[config.mk]
export PLATFORM = asap7
export DESIGN_NAME = frame_serializer
export DESIGN_NICKNAME = d
export VERILOG_FILES = /design/src/rtl/frame_serializer.sv
export SDC_FILE = /design/constraint.sdc
export NUM_CORES = 1
export LEC_CHECK = 0
export BUFFER_PORTS_ARGS = -buffer_cell BUFx3_ASAP7_75t_R
export CAP_MARGIN = 20
export CORE_ASPECT_RATIO = 2
export CORE_MARGIN = 1
export CORE_UTILIZATION = 25
export CORNER = BC
export CTS_CLUSTER_SIZE = 8
export DETAILED_ROUTE_END_ITERATION = 7
export RECOVER_POWER = 25
export SLEW_MARGIN = 15
export SYNTH_ARGS = -nofsm -noshare
export SYNTH_HDL_FRONTEND = slang
export SYNTH_SLANG_ARGS = --single-unit
[constraint.sdc]
# times in ps, capacitances in fF
create_clock -name clk -period 450 [get_ports clk]
set_clock_uncertainty 20 [all_clocks]
set_input_delay 67.5 -clock clk [delete_from_list [all_inputs] [get_ports clk]]
set_output_delay 67.5 -clock clk [all_outputs]
set_load 5 [all_outputs]
[src/rtl/frame_serializer.sv]
// Frame serializer: captures a 16-bit frame plus tag, emits it as nibble beats with a last marker.
// Optional FRAME_SER_PARITY_EN adds a fifth XOR-parity beat.
module frame_serializer #(
   parameter int unsigned CNT_W = 8
) (
   input  logic                  clk,
   input  logic                  rst,
   input  logic                  in_valid,
   output logic                  in_ready,
   input  logic [4:3][3:4][4:1]  frame,
   input  logic [2:3]            tag,
   output logic                  out_valid,
   input  logic                  out_ready,
   output logic [3:0]            out_data,
   output logic [1:0]            out_tag,
   output logic                  out_last,
   output logic [CNT_W-1:0]      frame_cnt
);

   localparam logic [1:0] S_IDLE  = 2'd0;
   localparam logic [1:0] S_SHIFT = 2'd1;
`ifdef FRAME_SER_PARITY_EN
   localparam logic [1:0] S_PAR   = 2'd2;
`endif

   logic [1:0]       r_state;
   logic [1:0]       r_beat;
   logic [15:0]      r_frame;
   logic [1:0]       r_tag;
   logic [CNT_W-1:0] r_cnt;
   logic             r_in_ready;
   logic             r_out_valid;
   logic [3:0]       r_out_data;
   logic             r_out_last;

   logic [1:0]  w_state_nxt;
   logic [1:0]  w_beat_nxt;
   logic        w_cap;
   logic        w_done;
   logic        w_fire;
   logic [15:0] w_frame_nxt;
   logic [3:0]  w_nib;
   logic [3:0]  w_data_nxt;
   logic        w_last_nxt;
`ifdef FRAME_SER_PARITY_EN
   logic [3:0]  w_par;
`endif

   assign w_fire = r_out_valid & out_ready;

   // Next-state and next-output decode; outputs are registered from these.
   always_comb begin
      w_state_nxt = r_state;
      w_beat_nxt  = r_beat;
      w_cap       = 1'b0;
      w_done      = 1'b0;
      case (r_state)
         S_IDLE: begin
            if (in_valid && r_in_ready) begin
               w_cap       = 1'b1;
               w_beat_nxt  = 2'd0;
               w_state_nxt = S_SHIFT;
            end
         end
         S_SHIFT: begin
            if (w_fire) begin
               if (r_beat == 2'd3) begin
`ifdef FRAME_SER_PARITY_EN
                  w_state_nxt = S_PAR;
`else
                  w_state_nxt = S_IDLE;
                  w_done      = 1'b1;
`endif
               end else begin
                  w_beat_nxt = r_beat + 2'd1;
               end
            end
         end
`ifdef FRAME_SER_PARITY_EN
         S_PAR: begin
            if (w_fire) begin
               w_state_nxt = S_IDLE;
               w_done      = 1'b1;
            end
         end
`endif
         default: w_state_nxt = S_IDLE;
      endcase

      w_frame_nxt = w_cap ? 16'(frame) : r_frame;
      case (w_beat_nxt)
         2'd0:    w_nib = w_frame_nxt[15:12];
         2'd1:    w_nib = w_frame_nxt[11:8];
         2'd2:    w_nib = w_frame_nxt[7:4];
         default: w_nib = w_frame_nxt[3:0];
      endcase
`ifdef FRAME_SER_PARITY_EN
      w_par = w_frame_nxt[15:12] ^ w_frame_nxt[11:8] ^ w_frame_nxt[7:4] ^ w_frame_nxt[3:0];
`endif

      w_data_nxt = r_out_data;
      if (w_state_nxt == S_SHIFT) w_data_nxt = w_nib;
`ifdef FRAME_SER_PARITY_EN
      if (w_state_nxt == S_PAR)   w_data_nxt = w_par;
      w_last_nxt = (w_state_nxt == S_PAR);
`else
      w_last_nxt = (w_state_nxt == S_SHIFT) && (w_beat_nxt == 2'd3);
`endif
   end

   // State, capture and output registers.
   always_ff @(posedge clk) begin
      if (rst) begin
         r_state     <= S_IDLE;
         r_beat      <= 2'd0;
         r_frame     <= 16'd0;
         r_tag       <= 2'd0;
         r_cnt       <= '0;
         r_in_ready  <= 1'b0;
         r_out_valid <= 1'b0;
         r_out_data  <= 4'd0;
         r_out_last  <= 1'b0;
      end else begin
         r_state     <= w_state_nxt;
         r_beat      <= w_beat_nxt;
         r_in_ready  <= (w_state_nxt == S_IDLE);
         r_out_valid <= (w_state_nxt != S_IDLE);
         r_out_data  <= w_data_nxt;
         r_out_last  <= w_last_nxt;
         if (w_cap) begin
            r_frame <= w_frame_nxt;
            r_tag   <= 2'(tag);
         end
         if (w_done) r_cnt <= r_cnt + CNT_W'(1);
      end
   end

   assign in_ready  = r_in_ready;
   assign out_valid = r_out_valid;
   assign out_data  = r_out_data;
   assign out_tag   = r_tag;
   assign out_last  = r_out_last;
   assign frame_cnt = r_cnt;

endmodule

[asap7_excerpts/config.mk]
# Excerpt of asap7/config.mk
# A value set with ?= is a default, which the design's own settings replace.
export DONT_USE_CELLS          = *x1p*_ASAP7* *xp*_ASAP7*
export DONT_USE_CELLS          += SDF* ICG*
export PLACE_DENSITY ?= 0.60
export MIN_ROUTING_LAYER       ?= M2
export MIN_CLK_ROUTING_LAYER   ?= M4
export MAX_ROUTING_LAYER       ?= M7
[asap7_excerpts/tech.lef]
# Excerpt of asap7/lef/asap7_tech_1x_201209.lef
LAYER M2
  TYPE ROUTING ;
  DIRECTION HORIZONTAL ;
  WIDTH 0.018 ;
  PITCH 0.045 0.036 ;
END M2
LAYER M3
  TYPE ROUTING ;
  DIRECTION VERTICAL ;
  PITCH 0.036 ;
  WIDTH 0.018 ;
END M3
LAYER M4
  TYPE ROUTING ;
  DIRECTION HORIZONTAL ;
  PITCH 0.048 ;
  WIDTH 0.024 ;
END M4
LAYER M5
  TYPE ROUTING ;
  DIRECTION VERTICAL ;
  PITCH 0.048 ;
  WIDTH 0.024 ;
END M5
LAYER M6
  TYPE ROUTING ;
  DIRECTION HORIZONTAL ;
  PITCH 0.064 ;
  WIDTH 0.032 ;
END M6
LAYER M7
  TYPE ROUTING ;
  DIRECTION VERTICAL ;
  PITCH 0.064 ;
  WIDTH 0.032 ;
  TYPE ROUTING ;
  DIRECTION VERTICAL ;
END M7
# Excerpt of asap7/lef/asap7sc7p5t_28_R_1x_220121a.lef
SITE asap7sc7p5t
  CLASS CORE ;
  SIZE 0.054 BY 0.270 ;
END asap7sc7p5t
[asap7_excerpts/setRC.tcl]
# Excerpt of asap7/setRC.tcl
# Resistance in kohm and capacitance in fF, per um of wire. Final timing uses extracted values instead.
set_layer_rc -layer M2 -resistance 4.62311E-02 -capacitance 1.84542E-01
set_layer_rc -layer M3 -resistance 3.63251E-02 -capacitance 1.53955E-01
set_layer_rc -layer M4 -resistance 2.03083E-02 -capacitance 1.89434E-01
set_layer_rc -layer M5 -resistance 1.93005E-02 -capacitance 1.71593E-01
set_layer_rc -layer M6 -resistance 1.18619E-02 -capacitance 1.76146E-01
set_layer_rc -layer M7 -resistance 1.25311E-02 -capacitance 1.47030E-01
set_wire_rc -signal -resistance 3.23151E-02 -capacitance 1.73323E-01
set_wire_rc -clock -resistance 5.13971E-02 -capacitance 1.44549E-01
[asap7_excerpts/cells.lib]
/* Excerpt of the cell library that the flow read, with its values unchanged. It holds, for a
   selection of cell families, the type with the most total area after synthesis of the first run.
   It also covers part of the worst setup path after layout of the first run. Some of that path's
   arcs have their delay table, in full. Where several tables fit an arc's edges, the slowest sets
   its delay; tables that set no delay on this path are left out. All files have the units and
   conditions of the first. Other cells, attributes and tables are omitted. */
/* asap7/lib/NLDM/asap7sc7p5t_AO_RVT_FF_nldm_211120.lib.gz */
library (asap7sc7p5t_AO_RVT_FF_nldm_211120) {
  delay_model : table_lookup;
  capacitive_load_unit (1,ff);
  leakage_power_unit : "1pW";
  time_unit : "1ps";
  voltage_unit : "1V";
  nom_temperature : 0;
  nom_voltage : 0.77;
  operating_conditions (PVT_0P77V_0C) {
    process : 1;
    temperature : 0;
    voltage : 0.77;
  }
  lu_table_template (delay_template_7x7_x1) {
    variable_1 : input_net_transition;
    variable_2 : total_output_net_capacitance;
  }
  cell (AO22x2_ASAP7_75t_R) {
    area : 0.1458;
    pin (Y) {
      direction : output;
      function : "(A1 * A2) + (B1 * B2)";
      timing () {
        related_pin : "B2";
        timing_sense : positive_unate;
        timing_type : combinational;
        when : "(!A1 * A2 * B1)";
        cell_fall (delay_template_7x7_x1) {
          index_1 ("5, 10, 20, 40, 80, 160, 320");
          index_2 ("1.44, 2.88, 5.76, 11.52, 23.04, 46.08, 92.16");
          values ( \
            "18.1871, 20.6946, 24.8281, 32.1094, 45.7515, 72.576, 126.067", \
            "19.6707, 22.0174, 26.1738, 33.4484, 47.1013, 73.9269, 127.42", \
            "22.593, 25.0841, 29.0847, 36.3446, 49.9924, 76.8222, 130.3", \
            "27.7528, 30.3059, 34.5511, 41.9029, 55.5583, 82.2992, 135.726", \
            "34.8315, 37.5032, 41.8526, 49.2754, 63.0568, 89.9402, 143.452", \
            "44.8366, 47.7062, 52.3549, 59.9591, 73.7338, 100.761, 154.28", \
            "59.3731, 62.709, 67.7665, 75.7481, 89.7202, 116.48, 169.949" \
          );
        }
      }
    }
    pin (A1) {
      direction : input;
      capacitance : 0.572704;
    }
    pin (A2) {
      direction : input;
      capacitance : 0.622443;
    }
    pin (B1) {
      direction : input;
      capacitance : 0.609381;
    }
    pin (B2) {
      direction : input;
      capacitance : 0.648766;
    }
  }
}
/* asap7/lib/NLDM/asap7sc7p5t_INVBUF_RVT_FF_nldm_220122.lib.gz */
library (asap7sc7p5t_INVBUF_RVT_FF_nldm_211120) {
  cell (INVx1_ASAP7_75t_R) {
    area : 0.04374;
    leakage_power () {
      value : 32.6162;
    }
    pin (Y) {
      direction : output;
      function : "!A";
    }
    pin (A) {
      direction : input;
      capacitance : 0.683716;
    }
  }
}
/* asap7/lib/NLDM/asap7sc7p5t_OA_RVT_FF_nldm_211120.lib.gz */
library (asap7sc7p5t_OA_RVT_FF_nldm_211120) {
  cell (OA211x2_ASAP7_75t_R) {
    area : 0.11664;
    leakage_power () {
      value : 109.87;
    }
    pin (Y) {
      direction : output;
      function : "(A1 * B * C) + (A2 * B * C)";
    }
    pin (A1) {
      direction : input;
      capacitance : 0.541166;
    }
    pin (A2) {
      direction : input;
      capacitance : 0.570419;
    }
    pin (B) {
      direction : input;
      capacitance : 0.437017;
    }
    pin (C) {
      direction : input;
      capacitance : 0.447261;
    }
  }
}
/* asap7/lib/NLDM/asap7sc7p5t_SIMPLE_RVT_FF_nldm_211120.lib.gz */
library (asap7sc7p5t_SIMPLE_RVT_FF_nldm_250407) {
  lu_table_template (delay_template_7x7) {
    variable_1 : input_net_transition;
    variable_2 : total_output_net_capacitance;
  }
  cell (NAND2x1_ASAP7_75t_R) {
    area : 0.08748;
    cell_leakage_power : 73.0228;
    leakage_power () {
      value : 73.0228;
    }
    pin (Y) {
      direction : output;
      function : "(!A) + (!B)";
      timing () {
        related_pin : "B";
        timing_sense : negative_unate;
        timing_type : combinational;
        cell_fall (delay_template_7x7) {
          index_1 ("5, 10, 20, 40, 80, 160, 320");
          index_2 ("0.72, 1.44, 2.88, 5.76, 11.52, 23.04, 46.08");
          values ( \
            "5.07962, 6.60964, 9.56679, 15.401, 26.994, 50.1675, 96.4414", \
            "6.2146, 8.04685, 11.0664, 16.9149, 28.5445, 51.6913, 98.0291", \
            "7.52647, 9.95867, 13.8238, 19.9753, 31.6101, 54.7895, 101.113", \
            "9.01385, 12.2779, 17.3905, 25.3686, 37.7962, 60.9974, 107.375", \
            "10.4924, 14.7092, 21.5665, 32.2384, 48.427, 73.4517, 119.847", \
            "11.2839, 16.9624, 26.0131, 40.2937, 61.8858, 94.5008, 144.766", \
            "10.0819, 17.6799, 29.8127, 48.5209, 77.6413, 121.129, 186.739" \
          );
        }
      }
    }
    pin (A) {
      direction : input;
      capacitance : 1.07898;
    }
    pin (B) {
      direction : input;
      capacitance : 1.08055;
    }
  }
  cell (NOR2x1_ASAP7_75t_R) {
    area : 0.08748;
    cell_leakage_power : 45.8729;
    leakage_power () {
      value : 45.8729;
    }
    pin (Y) {
      direction : output;
      function : "(!A * !B)";
    }
    pin (A) {
      direction : input;
      capacitance : 1.08944;
    }
    pin (B) {
      direction : input;
      capacitance : 1.10419;
    }
  }
}
/* asap7/lib/NLDM/asap7sc7p5t_SEQ_RVT_FF_nldm_220123.lib */
library (asap7sc7p5t_SEQ_RVT_FF_nldm_220123) {
  lu_table_template (delay_template_7x7) {
    variable_1 : input_net_transition;
    variable_2 : total_output_net_capacitance;
  }
  cell (DFFHQNx1_ASAP7_75t_R) {
    area : 0.2916;
    leakage_power () {
      value : 150.698;
    }
    pin (QN) {
      direction : output;
      function : "IQN";
      timing () {
        related_pin : "CLK";
        timing_sense : non_unate;
        timing_type : rising_edge;
        cell_fall (delay_template_7x7) {
          index_1 ("5, 10, 20, 40, 80, 160, 320");
          index_2 ("0.72, 1.44, 2.88, 5.76, 11.52, 23.04, 46.08");
          values ( \
            "32.221, 35.789, 41.5655, 50.4255, 65.2031, 92.4605, 145.878", \
            "33.746, 37.3171, 43.095, 51.954, 66.7169, 93.9906, 147.409", \
            "36.461, 40.0331, 45.8049, 54.6668, 69.46, 96.7046, 150.123", \
            "40.3932, 43.9543, 49.7248, 58.5865, 73.3693, 100.627, 154.045", \
            "45.564, 49.1282, 54.8955, 63.7651, 78.5317, 105.809, 159.231", \
            "52.3004, 55.8437, 61.6145, 70.4879, 85.2735, 112.537, 165.966", \
            "60.604, 64.1543, 69.9242, 78.7897, 93.5819, 120.861, 174.31" \
          );
        }
      }
    }
    pin (CLK) {
      direction : input;
      capacitance : 0.52201;
    }
    pin (D) {
      direction : input;
      capacitance : 0.62135;
    }
    ff (IQN,IQNN) {
      clocked_on : "CLK";
      next_state : "!D";
    }
  }
}
# Cells and area after synthesis of the first run, for the excerpt's cell types
[synth_cells_by_type] lib_cell="DFFHQNx1" count=35 area_um2=10.206
[synth_cells_by_type] lib_cell="OA211x2" count=28 area_um2=3.266
[synth_cells_by_type] lib_cell="NAND2x1" count=19 area_um2=1.662
[synth_cells_by_type] lib_cell="INVx1" count=25 area_um2=1.094
[synth_cells_by_type] lib_cell="NOR2x1" count=12 area_um2=1.050
[synth_cells_by_type] lib_cell="AO22x2" count=4 area_um2=0.583
[synth_cells_by_type] lib_cell="types not in the excerpt (21)" count=58 area_um2=5.686
[synth_cells_by_type] lib_cell="all cells" count=181 area_um2=23.547

# Cell delays on the worst setup path of the routed design of the first run
# With extracted wires. A load is pins plus wire; the timer also models wire resistance, so a delay can differ from the table's value at that load.
[layout_launch] path_kind="reg2reg" launch_clock_arrival_ps=41.7
[layout_path_arcs] lib_cell="DFFHQNx1" arc="CLK -> QN" edges="rise -> fall" wire_delay_in_ps=0.0 in_slew_ps=17.3 output_load_fF=9.27 arc_delay_ps=62.6
[layout_path_arcs] lib_cell="INVx4" arc="A -> Y" edges="fall -> rise" wire_delay_in_ps=0.6 in_slew_ps=57.5 output_load_fF=5.38 arc_delay_ps=16.4
[layout_path_arcs] lib_cell="OR3x1" arc="A -> Y" edges="rise -> rise" wire_delay_in_ps=0.9 in_slew_ps=21.4 output_load_fF=11.05 arc_delay_ps=40.2
[layout_path_arcs] lib_cell="BUFx3" arc="A -> Y" edges="rise -> rise" wire_delay_in_ps=1.4 in_slew_ps=71.2 output_load_fF=24.98 arc_delay_ps=42.3
[layout_path_arcs] lib_cell="NAND2x1" arc="B -> Y" edges="rise -> fall" wire_delay_in_ps=6.1 in_slew_ps=60.6 output_load_fF=1.06 arc_delay_ps=11.5
[layout_path_arcs] lib_cell="OA211x2" arc="C -> Y" edges="fall -> fall" wire_delay_in_ps=0.1 in_slew_ps=16.6 output_load_fF=0.68 arc_delay_ps=29.3
[layout_path_arcs] lib_cell="OR4x1" arc="C -> Y" edges="fall -> fall" wire_delay_in_ps=0.0 in_slew_ps=9.2 output_load_fF=0.73 arc_delay_ps=25.8
[layout_path_arcs] lib_cell="AO22x2" arc="B2 -> Y" edges="fall -> fall" wire_delay_in_ps=0.1 in_slew_ps=9.8 output_load_fF=0.87 arc_delay_ps=18.7
[layout_path_end] t_arrival_ps=297.7 required_time_ps=470.0 setup_slack_ps=172.3

==> flow_summary.ini, run 1 <==
[finish]
diodes = 0
nets = 238
instances_no_fill = 317
final_area_um2 = 29.96
seq_area_um2 = 10.21
drive_gt1_share_pct = 42.40
area_delta_synth_final_pct = 27.24
multi_input_area_um2 = 11.10
fillers = 475

[route]
drc = 0
dr_total_vias = 1628
routed_wl_um = 495
drt-m2-wl_um = 162
top_layer = M5
dr_wl_m4_um = 28
via_per_inst = 5.136
ant_nets = 0
first_pass_iters = 3
wl_m3_um = 270
initialDrtViolationCount = 67
routedWlPerCell_um = 1.562

[die]
start_util_pct = 25.64
core_um2 = 91.85
die_area_um2 = 139.3
fp.dieH_um = 15.72
num_rows = 50
die_x_um = 8.862
ios = 39

[synth]
yosysTopAreaCell = DFFHQNx1
ys_types = 27
ys_seq_area_share_pct = 43.34
ys_ff_latch = 35
yosysTopAreaCellShare_pct = 43.34
synth_cells = 181
avgSynthCellArea_um2 = 0.1301
synth_nets = 203
synth_area_leaders = DFFHQNx1, OA211x2, NAND2x1, INVx1, NOR2x1
netlist_area_um2 = 23.55
yosys_warnings = 1

[clock_network]
cts_buffers = 5
cts_root_buffer = BUFx4
ctsResizeCount = 0
clk_latency_ps = 42
cts_post_setup_buffers_inserted = 0
clock-sinks = 35
clkTransAtPathRegs_ps = 17
cts.path.max_buffers = 2
ctsHoldBuffers = 0
cts_tree = built
cts.htree.levels = 2

[pwr]
power_uw = 284.4
p_per_area_nw_per_um2 = 9492
ir_drop_mv = 1.964
power_leakage_nw = 18.06

[setup_path]
crit_arrival_ps = 298
required_ps = 470
path_cells = INVx4 > OR3x1 > BUFx3 > NAND2x1 > OA211x2 > OR4x1 > AO22x2
crit_type = flop to flop
crit_fanout = 30
worst-r2r-cell-count = 7
cp-startpoint = out_valid
slowest_delay_ps = 63
r2r_setup_slack_ps = 172
reg2reg_to = out_data[3]
r2r-start = out_valid
worstSetupEndpointType = flop
startpoint_type = flop
crit_slowest_cell = DFFHQNx1

[sta]
fin_crit_ps = 277.7
holdWs_ps = 20.48
rsz0062_at_grt = false
hold_viol_final = 0
finalSetupViolCount = 0
fin_crit_sh_pct = 61.71
tightest_slew_ps = 119.1
fmax_ghz = 3.601
final_max_slew_viol_count = 0
setup_tns_ps = 0
relSlewSlack_pct = 62.79

[hold_path]
min_from = rst
min_path_type = primary input to flop
holdPathEnd = r_beat[1]
min_path_cells = 2

[global_routing]
grt_max_degree = 31
grt_use_total_pct = 4.696
first_global_vias = 1666
grt_pass1_wl_um = 791
grt-ovfl-total = 0

[placement]
gp_congestion = 0.5077
dpl.cell_count = 309
io_buffers = 38
hpwl_um = 393.3
place_area_um2 = 28.87

[outcome]
status = completed

[run]
drv_cap = 0
-- final cells by class --
cell class,count,share of cell area [%]
inverters,27,4.136
repair buffers,39,11.09
well taps,100,9.732
multi-input cells,108,37.03
flip-flops and latches,35,34.06
clock buffers,8,3.942
-- cells by family (layout without fill, tap and decap cells) --
family                    Yosys count  in the layout  share of synthesized area, %
AOI/OAI and AO/OA                  44             44                         21.98
and+or+nand+nor                    63             63                         24.40
DFF                                35             35                         43.34
buffers and inverters              38             74                         9.536
xor gates and xnor gates            1              1                        0.7430
-- metal layers --
metal / up-vias / track usage [%]
M1: 692 / -
M2: 844 / 7.833
M3: 66 / 10.42
M4: 26 / 1.521
M5: 0 / 2.962
M6: 0 / 0
M7: - / 0
-- worst max path at each step --
stage                         endpoint  depth (start not counted)
after global routing       out_data[0]                          7
after CTS                  out_data[3]                          7
after floorplan           frame_cnt[7]                          6
after global placement     out_data[3]                          8
final                      out_data[3]                          7
after detailed placement   out_data[3]                          8
-- stage by stage --
| step | setup slack, ps | util [%] |
|---|---|---|
| 6_report | 172.3 | 32.62 |
| 4_1_cts | 176.9 | 32.71 |
| 5_1_grt | 164.8 | 32.62 |
| 2_1_floorplan | 201.8 | - |
| 3_3_place_gp | 160.8 | 31.43 |
| 3_5_place_dp | 158.6 | 31.43 |
-- power by group --
part	switching (mW)	total, mW	internal [mW]
clock	0.0427	0.109	0.0667
sequential	0.00356	0.130	0.126
combinational	0.0233	0.0452	0.0219
-- cells in the final DEF, fill, tap and decap left out, types with 2 or more instances in the layout --
cell	instances
OA211x2	28
INVx1	25
DFFHQNx1	35
BUFx3	33
AO22x2	4
NAND2x1	19
OR5x1	2
AND4x1	4
AND3x1	9
BUFx4	5
OR2x2	7
AO21x1	6
OR3x1	5
OR4x1	4
BUFx2	6
NOR2x1	12
BUFx4f	2
-- Yosys cell counts, drive strengths merged --
cell	n
OA21	1
OR5	2
XNOR2	1
NOR2	12
INV	27
OA22	1
AND3	9
BUF	11
AND4	4
NAND2	19
AO32	1
OR4	4
AO22	4
DFFHQN	35
AND2	1
OAI21	1
OR2	7
OA211	28
AO21	6
AO33	1
OR3	5
AOI211	1
-- critical path: cells and delay by family (launching register included) --
kind	cells	cell delay (ps)
AO/OA/AOI/OAI	2	48
buffers and inverters	2	59
flip-flops	1	63
AND/OR/NAND/NOR	3	77
-- sequential cells by signal, summed over array words and instances (netlist names) --
signal / cells
r_frame: 16
out_data: 4
out_last: 1
r_beat: 2
out_tag: 2
in_ready: 1
out_valid: 1
frame_cnt: 8
Note: power is estimated with default switching activity, not from simulation.
==> inputs of run 2 (changes only) <==
Settings changed: ABC_AREA set to 1.
Clock period 450 ps to 285 ps, I/O delays scaled along.
==> run 2 against run 1 <==
  * Sequential cell count stayed put
  * Non-clock buffer count increased by 4
  * Combinational power is 65% higher
  * Critical endpoint is now out_data[0]
  * Cell area up 9.3%
  * Highest routed layer unchanged
==> flow_summary.ini, run 2 <==
[synth]
netlist_area_um2 = 25.53
ys_ff_latch = 35
synth_nets = 224
synthFlopType = DFFHQNx1
avgSynthCellArea_um2 = 0.1264
ys_types = 22
synth.most_common_cell = NAND2x1
synth_cells = 202
yosys_warnings = 1
ys_seq_area_share_pct = 39.98
yosysTopAreaCell = DFFHQNx1
synth_common_cells = NAND2x1, DFFHQNx1, INVx1
synth_area_leaders = DFFHQNx1, NAND2x1, OAI21x1, NOR2x1, AND2x2
yosysTopAreaCellShare_pct = 39.98
async_flop_share_pct = 0

[hold_path]
min_path_cells = 3
min_path_type = primary input to flop

[die]
start_util_pct = 25.71
fp.dieH_um = 16.29
core_um2 = 99.32
die_x_um = 9.145
num_rows = 52
ios = 39
die_area_um2 = 149.0

[placement]
dpl.cell_count = 339
hpwl_um = 398.9
io_buffers = 38
gp_congestion = 0.4920

[run]
drv_cap = 0

[setup_path]
critPathBufInv = 0
crit_arrival_ps = 252
slowest_delay_ps = 56
worstSetupEndpointType = flop
required_ps = 298
r2r_setup_slack_ps = 46
worst-r2r-cell-count = 7
reg2reg_to = out_data[0]
critical_path_depth = 7
cp-startpoint = out_valid
cp_top_family = simple AND/OR/NAND/NOR gates
crit_slowest_cell = DFFHQNx1
crit_type = flop to flop
endpoint = out_data[0]
r2r-start = out_valid
startpoint_type = flop
path_cells = NAND2x2 > NOR2x2 > AOI211x1 > NAND2x1 > OAI21x1 > OAI21x1 > NAND2x1
crit_fanout = 25

[route]
wl_m3_um = 268
first_pass_iters = 2
ant_nets = 0
routed_wl_um = 474
drc = 0
dr_wl_m4_um = 28
dr_total_vias = 1635
via_per_inst = 4.671
initialDrtViolationCount = 13
drt-m2-wl_um = 148
routedWlPerCell_um = 1.354

[global_routing]
first_global_vias = 1762
grt_use_total_pct = 4.299
grt-ovfl-total = 0
grt_pass1_wl_um = 802
grt_max_degree = 26

[finish]
drive_gt1_share_pct = 32.52
fillers = 527
mostFrequentLayoutCells = NAND2x1, DFFHQNx1, BUFx3
final_common_cell = NAND2x1
nets = 267
diodes = 0
largest_reg_flops = 16
instances_no_fill = 350
top_register = r_frame
area_delta_synth_final_pct = 28.27

[pwr]
ir_drop_mv = 3.930
p_per_area_nw_per_um2 = 13870
power_leakage_nw = 19.43

[sta]
tightest_slew_ps = 96.67
fmax_ghz = 4.183
final_max_slew_viol_count = 0
fin_crit_ps = 239.1
setup_tns_ps = 0
rsz0062_at_grt = false
fin_crit_sh_pct = 83.88
finalSetupViolCount = 0
hold_viol_final = 0
relSlewSlack_pct = 69.79

[clock_network]
cts.path.max_buffers = 2
cts_buffers = 5
cts.htree.levels = 2
cts_tree = built
cts_root_buffer = BUFx4
cts_post_setup_buffers_inserted = 0
clkTransAtPathRegs_ps = 17
clk_latency_ps = 41
clock-sinks = 35

[outcome]
status = completed
==> run 2: cell count changes after synthesis, moves of 5 or more <==
cell and change:
NOR2x1 +11, OA21x2 +6, OR3x1 -5, AND2x2 +13, OR2x2 -6, OA211x2 -28
OAI21x1 +21, NAND2x1 +18
==> run 2: layer usage <==
| layer | share of wire [%] | global-route usage (%) | vias to the layer above |
|---|---|---|---|
| M7 | 0 | 0 | - |
| M6 | 0 | 0 | 0 |
| M5 | 5.9 | 2.264 | 0 |
| M4 | 5.9 | 1.427 | 25 |
| M3 | 57 | 10.14 | 62 |
| M2 | 31 | 6.894 | 834 |
| M1 | - | - | 714 |
==> run 2: layout make-up <==
type	count	area, µm²	share of cell area [%]
Sequential cell	35	10.21	31.17
Multi-Input combinational cell	134	13.49	41.18
Clock buffer	8	1.210	3.695
Tap cell	104	3.033	9.261
Inverter	26	1.210	3.695
Timing Repair Buffer	43	3.601	11.00
==> run 2: what timing repair did <==
action	CTS	global route
hold buffers	3	0
endpoints found under the hold margin	5	0
gates resized for setup	0	0
==> run 2: worst min-delay path by stage <==
| stage | end | startpoint | slack (ps) |
|---|---|---|---|
| finish | out_tag[0] | tag[3] | 7 |
| global route | out_tag[0] | tag[3] | 5 |
| CTS | r_frame[15] | frame[15] | 6 |
| detailed placement | frame_cnt[5] | frame_cnt[5] | 25 |
| global placement | frame_cnt[5] | frame_cnt[5] | 24 |
| floorplan | frame_cnt[5] | frame_cnt[5] | 23 |
==> run 2: cell families (layout without fill, tap and decap cells) <==
group | after synthesis | after routing | share of synthesized area [%]
buf+inv | 33 | 77 | 7.196
flops | 35 | 35 | 39.98
compound gates | 43 | 43 | 18.56
simple gates | 91 | 91 | 34.27
==> run 2: power breakdown <==
group	internal [mW]	switching, mW	total (mW)
clock network	0.113	0.0640	0.176
logic	0.0304	0.0441	0.0745
registers	0.197	0.00592	0.203
==> run 2: through the flow <==
| stage | utilization (%) | setup WS (ps) | cell area, µm² | hold WS, ps | power, mW |
|---|---|---|---|---|---|
| after floorplan | - | 71.69 | 25.53 | 22.75 | 0.2669 |
| after global placement | 31.65 | 48.30 | 31.43 | 24.09 | 0.2850 |
| after detailed placement | 31.65 | 45.83 | 31.43 | 24.54 | 0.2853 |
| after CTS | 33.09 | 47.73 | 32.86 | 5.677 | 0.4601 |
| after global routing | 32.97 | 32.23 | 32.75 | 5.242 | 0.4673 |
| final | 32.97 | 45.94 | 32.75 | 6.750 | 0.4541 |
==> run 2: worst register-to-register path, stage by stage, from the launching register on <==
cell and delay, ps:
DFFHQNx1 56, NAND2x2 26, NOR2x2 39, AOI211x1 51
NAND2x1 14, OAI21x1 8, OAI21x1 9, NAND2x1 8
==> inputs of run 3 (changes only) <==
Clock period 285 ps to 230 ps, I/O delays scaled along.
==> run 3 against run 2 <==
  * First-iteration DRC count fell by 7.7%
  * Die area unchanged
  * Via count rose by 4.8%
  * Clock-buffer cell count unchanged
  * Register-to-register slack lost 30 ps
  * Utilization up 0.91 points
==> flow_summary.ini, run 3 (same netlist as run 2, synthesis figures left out) <==
[die]
ios = 39
fp.dieH_um = 16.29
die_x_um = 9.145
start_util_pct = 25.71
die_area_um2 = 149.0
core_um2 = 99.32
num_rows = 52

[finish]
mostFrequentLayoutCells = NAND2x1, BUFx3, DFFHQNx1
top_register = r_frame
final_common_cell = NAND2x1
post-route-util_pct = 33.88
area_delta_synth_final_pct = 31.81
largest_reg_flops = 16
diodes = 0
fillers = 521
seq_area_um2 = 10.22
drive_gt1_share_pct = 36.78
nets = 282
multi_input_area_um2 = 13.49

[setup_path]
slowest_delay_ps = 55
path_cells = NAND2x2 > NOR2x2 > BUFx6f > NAND2x1 > OAI21x1 > NAND2x1 > OAI21x1 > OAI21x1 > NAND2x1
crit_fanout = 15
startpoint_type = flop
crit_slowest_cell = DFFHQNx2
required_ps = 250
crit_type = flop to flop
worstSetupEndpointType = flop
crit_arrival_ps = 234

[pwr]
power_uw = 519.8
p_per_area_nw_per_um2 = 15450
ir_drop_mv = 3.264
power_leakage_nw = 20.08

[clock_network]
cts_buffers = 5
cts_post_setup_buffers_inserted = 0
cts.path.max_buffers = 2
clock-sinks = 35
cts.htree.levels = 2
cts_root_buffer = BUFx4
cts_tree = built
clkTransAtPathRegs_ps = 16
clk_latency_ps = 41

[route]
ant_nets = 0
routedWlPerCell_um = 1.337
via_per_inst = 4.696
dr_wl_m4_um = 21
drc = 0
initialDrtViolationCount = 12
dr_total_vias = 1714
first_pass_iters = 2
drt-m2-wl_um = 157
wl_m3_um = 271
top_layer = M5
routed_wl_um = 488

[outcome]
status = completed

[sta]
fin_crit_sh_pct = 92.96
fin_crit_ps = 213.8
setup_tns_ps = 0
relSlewSlack_pct = 78.74
hold_viol_final = 0
tightest_slew_ps = 68.05
final_max_slew_viol_count = 0
finalSetupViolCount = 0
rsz0062_at_grt = false
fmax_ghz = 4.677

[hold_path]
min_path_type = primary input to flop

[global_routing]
grt_pass1_wl_um = 813
grt_use_total_pct = 4.373
grt_max_degree = 16
grt-ovfl-total = 0
first_global_vias = 1794

[run]
drv_cap = 0

[placement]
io_buffers = 38
gp_congestion = 0.5128
hpwl_um = 402.8
run 3: metal layers:
layer,track usage (%),vias to the layer above
M1,-,744
M2,7.220,883
M3,9.848,62
M4,1.158,25
M5,2.990,0
M6,0,0
M7,0,-
run 3: worst paths after layout:
kind	startpoint	end	slack [ps]	depth (start not counted)
worst max-delay path	out_valid	out_data[2]	16	9
worst min-delay path	frame[3]	r_frame[3]	1	4
worst max register to register	out_valid	out_data[2]	16	9
worst min register to register	frame_cnt[5]	frame_cnt[5]	25	2
run 3: power by group:
part           internal, mW  switching, mW  leakage [nW]  total [mW]
Clock                0.0922         0.0764         0.696       0.169
Combinational        0.0431         0.0566          13.6      0.0997
Sequential            0.245        0.00683          5.78       0.251
run 3: stage by stage:
step / hold slack, ps / instance area [µm²] / cells / setup WS, ps
after floorplan: 20.07 / 25.53 / 202 / 16.69
after global placement: 24.15 / 31.93 / 344 / 8.382
after detailed placement: 24.14 / 31.93 / 344 / 7.471
after CTS: 0.05294 / 33.55 / 362 / 8.728
after global routing: 0.01235 / 33.65 / 365 / 6.812
final: 0.9945 / 33.65 / 365 / 16.19
run 3: cell type report:
class | instances | share of cell area, %
Tap cell | 104 | 9.012
Clock buffer | 8 | 2.643
Sequential cell | 35 | 30.37
Inverter | 26 | 3.596
Timing Repair Buffer | 58 | 14.30
Multi-Input combinational cell | 134 | 40.08
run 3: timing repair:
| action | CTS | global route |
|---|---|---|
| hold buffers | 10 | 3 |
| hold endpoints to repair | 11 | 3 |
| endpoints found under the setup margin | 0 | 1 |
| gates resized for setup | 0 | 1 |
run 3: critical path, delay by kind of cell, from the launching register on:
kind,cells,cell delay [ps]
AND/OR/NAND/NOR,5,72
AO/OA/AOI/OAI,3,36
buffers and inverters,1,24
flip-flops,1,55
